File: config.mk
export PLATFORM = ihp-sg13g2
export DESIGN_NAME = f1_sweep
export DESIGN_NICKNAME = d
export VERILOG_FILES = /design/src/rtl/f1_pkg.sv /design/src/rtl/f1_rail_drv.sv /design/src/rtl/f1_sweep.sv
export SDC_FILE = /design/constraint.sdc
export NUM_CORES = 1
export LEC_CHECK = 0
export BUFFER_PORTS_ARGS = -buffer_cell sg13g2_buf_4
export CORE_MARGIN = 22
export CORE_UTILIZATION = 30
export CTS_CLUSTER_SIZE = 4
export DETAILED_ROUTE_END_ITERATION = 10
export GPL_ROUTABILITY_DRIVEN = 0
export HOLD_SLACK_MARGIN = 0.05
export PLACE_DENSITY = 0.58
export SYNTH_ARGS = -nofsm -noshare
export SYNTH_HDL_FRONTEND = slang
export SYNTH_SLANG_ARGS = --single-unit
File: constraint.sdc
create_clock -name clk -period 6 [get_ports clk]
set_input_delay 1.2 -clock clk [delete_from_list [all_inputs] [get_ports clk]]
set_output_delay 1.2 -clock clk [all_outputs]
set_load 0.005 [all_outputs]
File: src/rtl/f1_pkg.sv
// f1_sweep shared types: FSM state encoding, minterm sizing, popcount.
// Imported by f1_sweep and f1_rail_drv.
package f1_pkg;

   typedef enum logic [1:0] {
      ST_IDLE,
      ST_SETTLE,
      ST_SAMPLE,
      ST_DONE
   } state_t;

   localparam int IDX_W     = 4;
   localparam int N_MINTERM = 16;

   function automatic logic [4:0] popcount16(
      input logic [N_MINTERM-1:0] v
   );
      logic [4:0] n;
      n = '0;
      for (int i = 0; i < N_MINTERM; i++)
         n = n + {4'd0, v[i]};
      return n;
   endfunction

endpackage

File: src/rtl/f1_rail_drv.sv
// Dual-rail driver: holds the minterm index and drives true/complement rails.
// Ports: clk, rst_n, i_idx_nxt (next index), o_idx (current index), o_a..o_d2 rails.
module f1_rail_drv
   import f1_pkg::*;
(
   input  logic             clk,
   input  logic             rst_n,
   input  logic [IDX_W-1:0] i_idx_nxt,
   output logic [IDX_W-1:0] o_idx,
   output logic             o_a,
   output logic             o_a2,
   output logic             o_b,
   output logic             o_b2,
   output logic             o_c,
   output logic             o_c2,
   output logic             o_d,
   output logic             o_d2
);

   logic [IDX_W-1:0] r_idx;

   always_ff @(posedge clk or negedge rst_n) begin
      if (!rst_n)
         r_idx <= '0;
      else
         r_idx <= i_idx_nxt;
   end

   // Both rails come off the same flop, so a pair can never agree.
   assign o_idx = r_idx;
   assign o_a   = r_idx[3];
   assign o_a2  = ~r_idx[3];
   assign o_b   = r_idx[2];
   assign o_b2  = ~r_idx[2];
   assign o_c   = r_idx[1];
   assign o_c2  = ~r_idx[1];
   assign o_d   = r_idx[0];
   assign o_d2  = ~r_idx[0];

endmodule

File: src/rtl/f1_sweep.sv
// Exhaustive 16-minterm sweep of the f1 cell with truth-table capture and compare.
// Ports: clk, rst_n, start, expected, f_in in; a..d2 rails, busy, done, truth, mismatch, err_cnt, xz_seen out.
module f1_sweep
   import f1_pkg::*;
#(
   parameter int SETTLE = 2
)
(
   input  logic                 clk,
   input  logic                 rst_n,
   input  logic                 start,
   input  logic [N_MINTERM-1:0] expected,
   input  logic                 f_in,
   output logic                 a,
   output logic                 a2,
   output logic                 b,
   output logic                 b2,
   output logic                 c,
   output logic                 c2,
   output logic                 d,
   output logic                 d2,
   output logic                 busy,
   output logic                 done,
   output logic [N_MINTERM-1:0] truth,
   output logic                 mismatch,
   output logic [4:0]           err_cnt,
   output logic                 xz_seen
);

   localparam int CNT_W = (SETTLE > 1) ? $clog2(SETTLE) : 1;
   localparam logic [CNT_W-1:0] CNT_LAST = CNT_W'(SETTLE - 1);
   localparam logic [IDX_W-1:0] IDX_LAST = IDX_W'(N_MINTERM - 1);

   state_t               r_state;
   state_t               w_state_nxt;
   logic [CNT_W-1:0]     r_cnt;
   logic [CNT_W-1:0]     w_cnt_nxt;
   logic [IDX_W-1:0]     w_idx;
   logic [IDX_W-1:0]     w_idx_nxt;
   logic [N_MINTERM-1:0] r_truth;
   logic [N_MINTERM-1:0] w_truth_nxt;
   logic [N_MINTERM-1:0] r_exp;
   logic                 r_mis;
   logic [4:0]           r_err;
   logic                 r_xz;
   logic                 w_smp;
   logic                 w_xz;
   logic                 w_accept;

   f1_rail_drv u_rail (
      .clk       (clk),
      .rst_n     (rst_n),
      .i_idx_nxt (w_idx_nxt),
      .o_idx     (w_idx),
      .o_a       (a),
      .o_a2      (a2),
      .o_b       (b),
      .o_b2      (b2),
      .o_c       (c),
      .o_c2      (c2),
      .o_d       (d),
      .o_d2      (d2)
   );

   // Only a clean 1 counts as true; X/Z is flagged and stored as 0.
   assign w_smp    = (f_in === 1'b1);
   assign w_xz     = (f_in !== 1'b0) && (f_in !== 1'b1);
   assign w_accept = (r_state == ST_IDLE) && start;

   always_ff @(posedge clk or negedge rst_n) begin
      if (!rst_n) begin
         r_state <= ST_IDLE;
         r_cnt   <= '0;
      end else begin
         r_state <= w_state_nxt;
         r_cnt   <= w_cnt_nxt;
      end
   end

   always_comb begin
      w_state_nxt = r_state;
      w_cnt_nxt   = r_cnt;
      w_idx_nxt   = w_idx;
      w_truth_nxt = r_truth;
      w_truth_nxt[w_idx] = w_smp;
      unique case (r_state)
         ST_IDLE: begin
            if (start) begin
               w_state_nxt = ST_SETTLE;
               w_cnt_nxt   = '0;
               w_idx_nxt   = '0;
            end
         end
         ST_SETTLE: begin
            if (r_cnt == CNT_LAST) begin
               w_state_nxt = ST_SAMPLE;
               w_cnt_nxt   = '0;
            end else begin
               w_cnt_nxt = r_cnt + 1'b1;
            end
         end
         ST_SAMPLE: begin
            if (w_idx == IDX_LAST) begin
               w_state_nxt = ST_DONE;
            end else begin
               w_idx_nxt   = w_idx + IDX_W'(1);
               w_state_nxt = ST_SETTLE;
            end
         end
         ST_DONE: begin
            w_state_nxt = ST_IDLE;
         end
      endcase
   end

   always_ff @(posedge clk or negedge rst_n) begin
      if (!rst_n) begin
         r_truth <= '0;
         r_exp   <= '0;
         r_mis   <= 1'b0;
         r_err   <= '0;
         r_xz    <= 1'b0;
      end else if (w_accept) begin
         r_truth <= '0;
         r_exp   <= expected;
         r_mis   <= 1'b0;
         r_err   <= '0;
         r_xz    <= 1'b0;
      end else if (r_state == ST_SAMPLE) begin
         r_truth <= w_truth_nxt;
         if (w_xz)
            r_xz <= 1'b1;
         // Compare on the final sample so results are ready with done.
         if (w_idx == IDX_LAST) begin
            r_mis <= (w_truth_nxt != r_exp);
            r_err <= popcount16(w_truth_nxt ^ r_exp);
         end
      end
   end

   assign busy     = (r_state == ST_SETTLE) || (r_state == ST_SAMPLE);
   assign done     = (r_state == ST_DONE);
   assign truth    = r_truth;
   assign mismatch = r_mis;
   assign err_cnt  = r_err;
   assign xz_seen  = r_xz;

endmodule

; Word-level counts from Yosys, hierarchy flattened
; Cells that the tools add are included.
; Widths: inputs -> output; s select.
[totals]
ff_bits = 46
inputBits = 20
output_inout_bits = 33
elab_cells = 82
[classes]
n_addsub = 17
magnitude_cmp = 2
n_eq_ne = 11
n_mux = 24
n_bitwise = 5
reduce_logical = 15
[ops]
columns = op, count
row1 = $add 5x1->5, 11
row2 = $mux 16, 2
row3 = $bwmux 16, 1
row4 = $ne 16x16->1, 1
row5 = $xor 16x16->16, 1
row6 = $mux 5, 3
row7 = $reduce_bool 2->1, 5
row8 = $mux 1, 9
row9 = $mux 4, 2
row10 = $pmux 2 s4, 1
row11 = $pmux 4 s2, 1
row12 = $reduce_and 2->1, 4
row13 = $mux 2, 3
row14 = $ne 2x2->1 const B, 3
row15 = $add 4x1->5, 1
row16 = $lt 4x5->1 const B, 1
row17 = $add 3x1->4, 1
row18 = $add 4x1->4 const B, 1
row19 = $demux 1 s4, 1
row20 = $eq 2x2->1 const B, 2
row21 = $eq 4x4->1 const B, 1
row22 = $ge 4x1->1 const B, 1
row23 = $not 1->1, 4
row24 = $add 2x1->3, 1
row25 = other kinds (10), 13

; Logic depth before layout (Yosys ltp)
; Gate-level depths: netlist of the first run.
[depth]
depth_word = 24
ltp_mapped = 17
mapped_depth_nobuf = 13

; Modules after synthesis
; Synthesis of the first run repeated with hierarchy kept, for this count alone.
[hier_totals]
cells_unflattened = 366
hier_area_um2 = 5695.1
[by_module_without_submodules]
columns = module, n_inst, cells_per_inst, area_each_um2, seq_area_each_um2
row1 = f1_sweep, 1, 354, 5441.1, 2057.5
row2 = f1_rail_drv, 1, 12, 254.0, 196.0

; Worst setup path after synthesis of the first run
; OpenSTA, ideal clock, no wires.
[synth_timing]
path_type = input to register
from = input f_in
to = register r_err[2], in the netlist err_cnt[2]
setup_time_ns = 0.121
arrival_time_ns = 2.892
required_time_ns = 5.879
path_slack_ns = 2.987
path_stages = 15
n_path_buf = 3
path_cell_list = buf_8 -> inv_2 -> buf_8 -> nor4_1 -> nor3_1 -> xnor2_1 -> xnor2_1 -> a21o_1 -> nand3_1 -> a21o_1 -> buf_4 -> xnor2_1 -> o21ai_1 -> a221oi_1 -> or3_1
[synth_between]
elab_chain_cells = 21
[synth_rtl]
columns = item, line
row1 = from (decl), f1_sweep.sv:13  ; input logic f_in,
row2 = $eqx 1x1->1 *, f1_sweep.sv:66  ; assign w_smp = (f_in === 1'b1);
row3 = $bwmux 16 *, f1_sweep.sv:85  ; w_truth_nxt[w_idx] = w_smp;
row4 = $xor 16x16->16 *, f1_sweep.sv:136  ; r_err <= popcount16(w_truth_nxt ^ r_exp);
row5 = $add 1x1->2, f1_pkg.sv:21  ; n = n + {4'd0, v[i]};
row6 = $add 2x1->3, f1_pkg.sv:21
row7 = $add 3x1->4, f1_pkg.sv:21
row8 = $add 4x1->5, f1_pkg.sv:21
row9 = $add 5x1->5 (10 in a row), f1_pkg.sv:21
row10 = $add 5x1->5 *, f1_pkg.sv:21
row11 = $mux 5 *, f1_sweep.sv:134  ; if (w_idx == IDX_LAST) begin
row12 = $mux 5 *, f1_sweep.sv:129  ; end else if (r_state == ST_SAMPLE) begin
row13 = $mux 5 *, f1_sweep.sv:123  ; end else if (w_accept) begin
row14 = to (signal assigned), f1_sweep.sv:136
row15 = to (decl), f1_sweep.sv:44  ; logic [4:0] r_err;
; Every way passes the cells marked *; elsewhere a longest branch is shown, timed or not. The select of a mux whose other input is x is not followed.
; A chain may end at the register's enable or synchronous reset.

; Final worst setup path of the first run
[layout_timing]
from = input f_in
to = register r_err[3], in the netlist err_cnt[3]
; Same word-level chain as after synthesis.

==> results of run 1 <==
==> worst max-delay path, delay by kind of cell <==
| family | cells | cell delay, ns |
|---|---|---|
| AO/OA/AOI/OAI | 4 | 0.57 |
| XOR/XNOR | 3 | 0.56 |
| buffers and inverters | 4 | 0.51 |
| AND/OR/NAND/NOR | 5 | 0.67 |
==> metal layers <==
layer	part of all wire, %	vias up
Metal3	44	57
Metal4	2.6	2
Metal5	0.032	-
Metal2	53	1341
Metal1	-	1530
==> metrics by stage <==
stage	hold slack [ns]	util [%]
finish	0.2757	34.33
global route	0.2978	34.33
CTS	0.2804	34.33
detailed placement	0.2707	33.20
global placement	0.2710	33.20
floorplan	0.2625	-
==> logic make-up (layout without fill, tap and decap cells) <==
| group | after synthesis | after routing | share of synthesized area, % |
|---|---|---|---|
| AOI/OAI and AO/OA | 102 | 102 | 17.00 |
| xor gates and xnor gates | 37 | 37 | 8.990 |
| buffers and inverters | 52 | 115 | 8.868 |
| DFF | 46 | 46 | 37.72 |
| muxes | 17 | 17 | 5.163 |
| and+or+nand+nor | 144 | 144 | 22.26 |
==> layout make-up <==
type	count	area, sq um
Sequential cell	46	2253
Inverter	27	148.8
Clock buffer	9	212.3
Multi-Input combinational cell	300	3192
Clock inverter	2	10.89
Fill cell	1310	12920
Timing Repair Buffer	77	936.2
==> final timing paths <==
kind	start	endpoint	cells past startpoint
worst max-delay path	f_in	err_cnt[3]	16
worst min-delay path	xz_seen	xz_seen	1
worst max register to register	u_rail.o_idx[0]	err_cnt[3]	15
worst min register to register	xz_seen	xz_seen	1
max in group asynchronous	rst_n	r_exp[10]	5
min in group asynchronous	rst_n	r_exp[2]	1
==> state kept, by name, summed over array words and instances, names as in the netlist <==
name          flops
r_exp            16
truth            16
err_cnt           5
u_rail.o_idx      4
r_state           2
mismatch          1
r_cnt             1
xz_seen           1
==> cells in the final DEF (no fill, tap or decap), types with 2 or more instances in the layout <==
| master | synthesis | layout |
|---|---|---|
| o21ai_1 | 52 | 52 |
| buf_4 | 1 | 52 |
| dfrbpq_1 | 46 | 46 |
| nand2_1 | 41 | 41 |
| xnor2_1 | 29 | 29 |
| inv_1 | 26 | 28 |
| buf_1 | 14 | 25 |
| a22oi_1 | 20 | 20 |
| a21oi_1 | 18 | 18 |
| mux2_1 | 17 | 17 |
| nand2b_1 | 15 | 15 |
| nand3_1 | 14 | 14 |
| nor2_1 | 14 | 14 |
| and2_1 | 11 | 11 |
| buf_8 | 7 | 9 |
| xor2_1 | 8 | 8 |
| nor3_1 | 7 | 7 |
| and4_1 | 6 | 6 |
| a21o_1 | 6 | 6 |
| or2_1 | 5 | 5 |
| and3_1 | 5 | 5 |
| nor2b_2 | 4 | 4 |
| a221oi_1 | 4 | 4 |
| nor2_2 | 3 | 3 |
| nand4_1 | 3 | 3 |
| nor4_1 | 3 | 3 |
| nor2b_1 | 3 | 3 |
| or4_1 | 2 | 2 |
| nand3b_1 | 2 | 2 |
| or3_1 | 2 | 2 |
| a21oi_2 | 2 | 2 |
==> results.yml, run 1 <==
run_status:
  status: "completed"
grt:
  antenna_found_initial: 0
  gr-usage-metal4_pct: 0
  grt-busiest-layer: "Metal2"
  grt_max_degree: 9
  gr-usage-metal3_pct: 8.082
  grt_pass1_wl_mm: 19.62
  first_global_vias: 2990
  grt_overflow_total: 0
  grt.metal2_usage_pct: 12.68
  track_usage_pct: 5.059
timing:
  finalHoldViolCount: 0
  timing.setup.tns_ns: 0
  finalCriticalPeriod_ns: 3.479
  finalMaxSlewViolations: 0
  worstMarginPinSlew_ns: 0.4509
  fin_crit_sh_pct: 57.99
  fmax_ghz: 0.2874
  drv_fanout: 0
  final.setup.worst_slack_ns: 2.521
  grt_setup_unrepaired: "no"
  max_slew_margin_pct: 82.02
  skew_ns: 0.003593
  finalSetupViolCount: 0
detailed_routing:
  wl_per_cell_microns: 27.37
  wl_metal4_microns: 326
  metal3_length_mm: 5.606
  wl_mm: 12.62
  firstDrtPassIters: 4
  drt_iter0_drc: 144
  drtAntennaViolNets: 0
  drc_errors: 0
  wl_metal2_mm: 6.679
  vias: 2930
  via_per_inst: 6.356
floorplanning:
  start_util_pct: 30.38
  die_y_microns: 185.1
  num_rows: 37
  coreArea_sq_um: 19670
  io_pins: 53
  dieArea_sq_um: 34270
  die_w_microns: 185.1
  n_tap_cell: 0
run:
  drv_cap: 0
worst_setup_path:
  cp_slowest_stage_delay_ns: 0.20
  regToRegSetupSlack_ns: 3.20
  endpoint_kind: "flip-flop"
  arrival_ns: 3.51
  required_ns: 6.03
  slowest_stage: "xnor2_1"
  cp_cell_sequence: "buf_4, buf_1, inv_2, buf_1, and4_1, nor3_1, xnor2_1, xnor2_1, nand3_1, and2_1, xnor2_1, a21oi_1, nor2_2, o21ai_1, a21o_1, a221oi_1"
  worst_path_most_repeated_cell: "xnor2_1"
  critPathLaunchType: "input pin"
  cp_max_fo: 8
  path_class: "in -> reg"
synth:
  syn_area_sq_um: 5975
  synth.most_common_cell: "o21ai_1"
  synth-seq-cells: 46
  synth_nets: 418
  ys_seq_area_share_pct: 37.72
  synth_warnings: 1
  synth.distinct_cells: 38
  syn_area_per_cell_sq_um: 15.01
  ys_top_cells_by_area: "dfrbpq_1, o21ai_1, xnor2_1"
  synth_top_area_share_pct: 37.72
  synthFlopType: "dfrbpq_1"
  synth_common_cells: "o21ai_1, dfrbpq_1, nand2_1, xnor2_1, inv_1"
  synth_top_area_cell: "dfrbpq_1"
  syn_inst: 398
worst_hold_path:
  hold_path_class: "reg -> reg"
clocking:
  htreeDepth: 3
  clock_sinks: 46
  tritoncts: "done"
  postCtsSetupBuffers: 0
  insertion_delay_ns: 0.17
  clk_pin_slew_worst_paths_ns: 0.03
  cts_hold_buf: 0
  cts_root_buf: "buf_8"
  cts_resized: 0
  numCtsBuffers: 9
  cts_buffer_depth: 2
placement:
  dpl-instance-area_sq_um: 6530
  hpwl_mm: 10.41
  dp_cells: 450
  io_buffers: 52
  place_ws_ns: 2.393
cells_and_area:
  antenna_cells: 0
  final_cell_area_sq_um: 6753
  area_growth_pct: 13.03
  final_layout_size_suffix_gt1_share_pct: 16.27
  layoutNonFillerInstCount: 461
  fin_nets: 481
Power of run 1 is not shown: default switching activity piles up to over one toggle a cycle in this logic, so the estimate is an artifact.
==> run 2, diff against run 1 <==
- ABC_AREA: default -> 1
- PLACE_DENSITY: 0.58 -> 0.61
- clock period: 6 -> 3 ns (I/O delays scaled with it)
==> results.yml, run 2 <==
run_status:
  status: "completed"
detailed_routing:
  drtAntennaViolNets: 0
  wl_metal2_mm: 5.464
  wl_metal4_microns: 120
  metal3_length_mm: 5.035
  via_per_inst: 5.678
  drc_errors: 0
  drt_iter0_drc: 85
  firstDrtPassIters: 4
  wl_per_cell_microns: 23.39
  vias: 2578
  top_layer: "Metal4"
  wl_mm: 10.62
synth:
  synth_simple_gate_area_share_pct: 29.51
  ys_top_cells_by_area: "dfrbpq_1, nand2_1, nand3_1"
  syn_area_sq_um: 5202
  syn_area_per_cell_sq_um: 13.62
  synth_top_area_cell: "dfrbpq_1"
  synth-compound-area-share_pct: 10.99
  synth_warnings: 1
  synth.distinct_cells: 26
  synth_nets: 402
  synth_common_cells: "nand2_1, inv_1, dfrbpq_1, nand3_1, o21ai_1"
  synthFlopType: "dfrbpq_1"
  synth-xor-area-share_pct: 5.581
  synth_top_area_share_pct: 43.32
  synth.most_common_cell: "nand2_1"
  syn_inst: 382
  synth_comb_area_leader: "simple AND/OR/NAND/NOR gates"
  synthMuxAreaShare_pct: 4.186
  ys_seq_area_share_pct: 43.32
  synth-seq-cells: 46
cells_and_area:
  fin_nets: 474
  finalCoreUtilization_pct: 36.45
  final_layout_size_suffix_gt1_share_pct: 18.94
  final_cell_area_sq_um: 6162
  antenna_cells: 0
  final_common_cell: "nand2_1"
  area_growth_pct: 18.45
  mostFrequentLayoutCells: "nand2_1, buf_4, inv_1"
worst_setup_path:
  path_buf_inv: 4
  path_class: "in -> reg"
  crit_family: "simple AND/OR/NAND/NOR gates"
  cp_max_fo: 7
  worst_path_most_repeated_cell: "nand2_1"
  arrival_ns: 2.68
  slowest_stage: "buf_1"
  critPathLaunchType: "input pin"
  endpoint_kind: "flip-flop"
  required_ns: 3.12
  cp_cell_sequence: "buf_4, inv_1, buf_1, nand3_1, nand2_1, xnor2_1, inv_1, nand2_1, nand3_1, nand2_1, nand2_1, nand2_1, xnor2_1, nand3_1, nand2_1, nand2_2, nand3_1, nand3_1, o21ai_1, nand2_2, nand2_2, nand2_2, nand2_1, nand2_1"
  cp_slowest_stage_delay_ns: 0.18
timing:
  grt_setup_unrepaired: "no"
  skew_ns: 0.008882
  fmax_ghz: 0.3907
  finalMaxSlewViolations: 0
  finalSetupViolCount: 0
  finalHoldViolCount: 0
  finalCriticalPeriod_ns: 2.559
  drv_fanout: 0
  final.setup.worst_slack_ns: 0.4407
  worstMarginPinSlew_ns: 0.2785
  fin_crit_sh_pct: 85.31
  timing.setup.tns_ns: 0
  max_slew_margin_pct: 88.89
clocking:
  htreeDepth: 3
  postCtsSetupBuffers: 0
  insertion_delay_ns: 0.23
  cts_buffer_depth: 2
  tritoncts: "done"
  cts_hold_buf: 0
  clock_sinks: 46
  numCtsBuffers: 9
  cts_resized: 0
  clk_pin_slew_worst_paths_ns: 0.05
  cts_root_buf: "buf_4"
grt:
  grt_overflow_total: 0
  grt_max_degree: 9
  grt_pass1_wl_mm: 17.22
  antenna_found_initial: 0
  first_global_vias: 2789
  track_usage_pct: 4.874
run:
  drv_cap: 0
floorplanning:
  start_util_pct: 30.78
  dieArea_sq_um: 30860
  n_tap_cell: 0
  die_y_microns: 175.7
  coreArea_sq_um: 16900
  die_w_microns: 175.7
  io_pins: 53
  num_rows: 34
placement:
  hpwl_mm: 8.857
  place_ws_ns: 0.2138
  dpl-instance-area_sq_um: 6020
  io_buffers: 52
pwr:
  powerDensity_nw_per_um2: 475.2
  finalPower_mw: 2.928
  ir_worst_vdd_mv: 14.51
  p_leak_nw: 697.2
worst_hold_path:
  hold_path_class: "reg -> reg"
run 2: cell count changes in the layout (fill, tap and decap cells not counted), sizes merged, moves of 6 or more:
| cell | before | now |
|---|---|---|
| nand2b | 16 | 4 |
| buf | 86 | 76 |
| nand2 | 42 | 109 |
| nor2 | 17 | 26 |
| nand3 | 14 | 37 |
| inv | 29 | 53 |
| a22oi | 20 | 1 |
| o21ai | 52 | 33 |
| and2 | 12 | 1 |
| and4 | 6 | 0 |
| xnor2 | 29 | 8 |
run 2: logic make-up after synthesis:
kind of cell | after synthesis
AOI/OAI and AO/OA | 60
xor gates and xnor gates | 20
buffers and inverters | 57
DFF | 46
muxes | 12
and+or+nand+nor | 187
run 2: worst reg2reg max path, stage delays in order, from the launching register on:
cell	delay (ns)
dfrbpq_1	0.27
nand2_2	0.14
inv_4	0.07
nand2_2	0.06
o21ai_1	0.21
xnor2_1	0.23
nand3_1	0.17
nand3_1	0.09
nand3_1	0.15
nand2_2	0.08
nand2_2	0.06
nand3_1	0.06
nand3_1	0.12
nand3_1	0.09
nand3_1	0.12
o21ai_1	0.15
nand2_2	0.08
nand2_2	0.05
nand2_2	0.05
nand2_1	0.04
nand2_1	0.04
run 2: path summary, 6_finish.rpt:
path | startpoint | endpoint | slack (ns) | cells after the start
min | xz_seen | xz_seen | 0.28 | 1
max | f_in | err_cnt[3] | 0.44 | 24
min reg2reg | xz_seen | xz_seen | 0.28 | 1
max reg2reg | u_rail.o_idx[0] | err_cnt[3] | 0.57 | 20
min in group asynchronous | rst_n | truth[10] | 0.57 | 1
max in group asynchronous | rst_n | r_exp[7] | 1.76 | 4
run 2: cell type report:
cell class                      instances  area [sq um]
Fill cell                            1128         10740
Inverter                               51         288.5
Multi-Input combinational cell        279          2615
Timing Repair Buffer                   67         863.7
Sequential cell                        46          2253
Clock buffer                            9         130.6
Clock inverter                          2         10.89
run 2: through the flow:
stage	instances	hold WS, ns
final	454	0.2841
after detailed placement	443	0.2778
after floorplan	382	0.2589
after global placement	443	0.2673
after global routing	454	0.3007
after CTS	454	0.2899
run 2: layer usage:
metal / vias to the layer above / GRT usage (%)
Metal1: 1414 / -
Metal2: 1144 / 11.49
Metal3: 20 / 8.331
Metal4: 0 / 0
Metal5: - / 0
run 2: where the power goes:
group,switching (mW),internal [mW],total (mW)
sequential,0.0733,1.03,1.11
combinational,0.962,0.609,1.57
clock,0.138,0.112,0.251
total,1.17,1.75,2.93
(Power assumes the default switching activity.)
==> run 3, diff against run 2 <==
- REMOVE_ABC_BUFFERS: default -> 1
- TNS_END_PERCENT: default -> 1
==> results.yml, run 3 (synthesis results as in run 2) <==
detailed_routing:
  drc_errors: 0
  via_per_inst: 5.666
  vias: 2578
  wl_mm: 10.54
  metal3_length_mm: 5.092
  wl_metal4_microns: 71
  drt_iter0_drc: 70
  firstDrtPassIters: 4
  wl_per_cell_microns: 23.17
  wl_metal2_mm: 5.378
  drtAntennaViolNets: 0
worst_hold_path:
  holdPathEnd: "xz_seen"
  hold_depth: 1
  hold_start: "xz_seen"
  hold_path_class: "reg -> reg"
placement:
  dpl-instance-area_sq_um: 6027
  io_buffers: 52
  hpwl_mm: 8.836
timing:
  finalMaxSlewViolations: 0
  grt_setup_unrepaired: "no"
  drv_fanout: 0
  fmax_ghz: 0.3949
  worstMarginPinSlew_ns: 0.2606
  timing.setup.tns_ns: 0
  finalHoldViolCount: 0
  fin_hold_ws_ns: 0.2858
  max_slew_margin_pct: 89.61
  finalCriticalPeriod_ns: 2.533
  finalSetupViolCount: 0
  fin_crit_sh_pct: 84.42
  skew_ns: 0.004417
worst_setup_path:
  path_class: "in -> reg"
  arrival_ns: 2.65
  r2r_cells: 24
  regToRegSetupSlack_ns: 0.54
  critPathLaunchType: "input pin"
  worstReg2RegStart: "u_rail.o_idx[0]"
  endpoint_kind: "flip-flop"
  required_ns: 3.12
  cp_max_fo: 8
  r2r-end: "err_cnt[3]"
clocking:
  clk_pin_slew_worst_paths_ns: 0.05
  numCtsBuffers: 9
  htreeDepth: 3
  postCtsSetupBuffers: 0
  cts_buffer_depth: 2
  cts_resized: 0
  tritoncts: "done"
  insertion_delay_ns: 0.23
  cts_hold_buf: 0
  cts_root_buf: "buf_4"
  clock_sinks: 46
floorplanning:
  io_pins: 53
  n_tap_cell: 0
  coreArea_sq_um: 16900
  die_y_microns: 175.7
  num_rows: 34
  die_w_microns: 175.7
  dieArea_sq_um: 30860
  start_util_pct: 30.78
run:
  drv_cap: 0
cells_and_area:
  fin_nets: 475
  antenna_cells: 0
  area_growth_pct: 18.59
  final_layout_size_suffix_gt1_share_pct: 18.90
  final_common_cell: "nand2_1"
  mostFrequentLayoutCells: "nand2_1, buf_4, inv_1"
  final_cell_area_sq_um: 6169
pwr:
  powerDensity_nw_per_um2: 474.2
  p_leak_nw: 697.0
  ir_worst_vdd_mv: 17.14
grt:
  antenna_found_initial: 0
  first_global_vias: 2631
  track_usage_pct: 4.716
  grt_pass1_wl_mm: 16.37
  grt_overflow_total: 0
  grt_max_degree: 9
run_status:
  status: "completed"
-- run 3: cell types whose count changed in the layout (fill, tap and decap cells not counted) --
cell   delta
buf_1     +1
-- run 3: worst max-delay path, stage by stage --
cell,delay [ns]
buf_4,0.07
inv_1,0.06
buf_1,0.18
nand3_1,0.12
nand2_1,0.07
xnor2_1,0.12
inv_1,0.05
nand2_1,0.07
nand3_1,0.11
nand2_1,0.07
nand2_1,0.08
nand2_1,0.07
xnor2_1,0.13
nand3_1,0.14
nand3_1,0.09
nand2_1,0.06
nand2_1,0.05
nand3_1,0.10
o21ai_1,0.16
nand2_2,0.08
nand2_2,0.05
nand2_2,0.05
nand2_1,0.04
nand2_1,0.04
-- run 3: area by class of cell --
type                    count  area (sq um)
clock buffers               9         130.6
clock inverters             2         10.89
fillers                  1128         10730
inverters                  51         288.5
multi-input cells         279          2615
flip-flops and latches     46          2253
repair buffers             68         870.9
-- run 3: through the flow --
stage	setup slack (ns)	util, %	instances	power [mW]
after floorplan	0.6662	-	376	2.335
after global routing	0.2463	36.50	455	3.153
after CTS	0.5007	36.50	455	2.931
after global placement	0.3201	35.66	444	2.636
after detailed placement	0.2540	35.66	444	2.683
final	0.4675	36.50	455	2.926
-- run 3: routing by layer --
layer | track usage [%] | vias to the layer above | share of wire [%]
Metal1 | - | 1412 | -
Metal2 | 10.90 | 1148 | 51
Metal3 | 8.229 | 18 | 48
Metal4 | 0 | 0 | 0.67
Metal5 | 0 | - | 0
-- run 3: power by group --
group	internal (mW)	switching [mW]
combinational	0.610	0.962
clock	0.112	0.131
sequential	1.03	0.0774
total	1.75	1.17
-- run 3: worst max path at each step --
stage	from	to	slack, ns	cells after the start
2_1_floorplan	f_in	err_cnt[3]	0.67	23
3_3_place_gp	f_in	err_cnt[3]	0.32	24
3_5_place_dp	f_in	err_cnt[3]	0.25	24
4_1_cts	f_in	err_cnt[4]	0.50	23
5_1_grt	u_rail.o_idx[0]	err_cnt[4]	0.25	23
6_report	f_in	err_cnt[3]	0.47	24
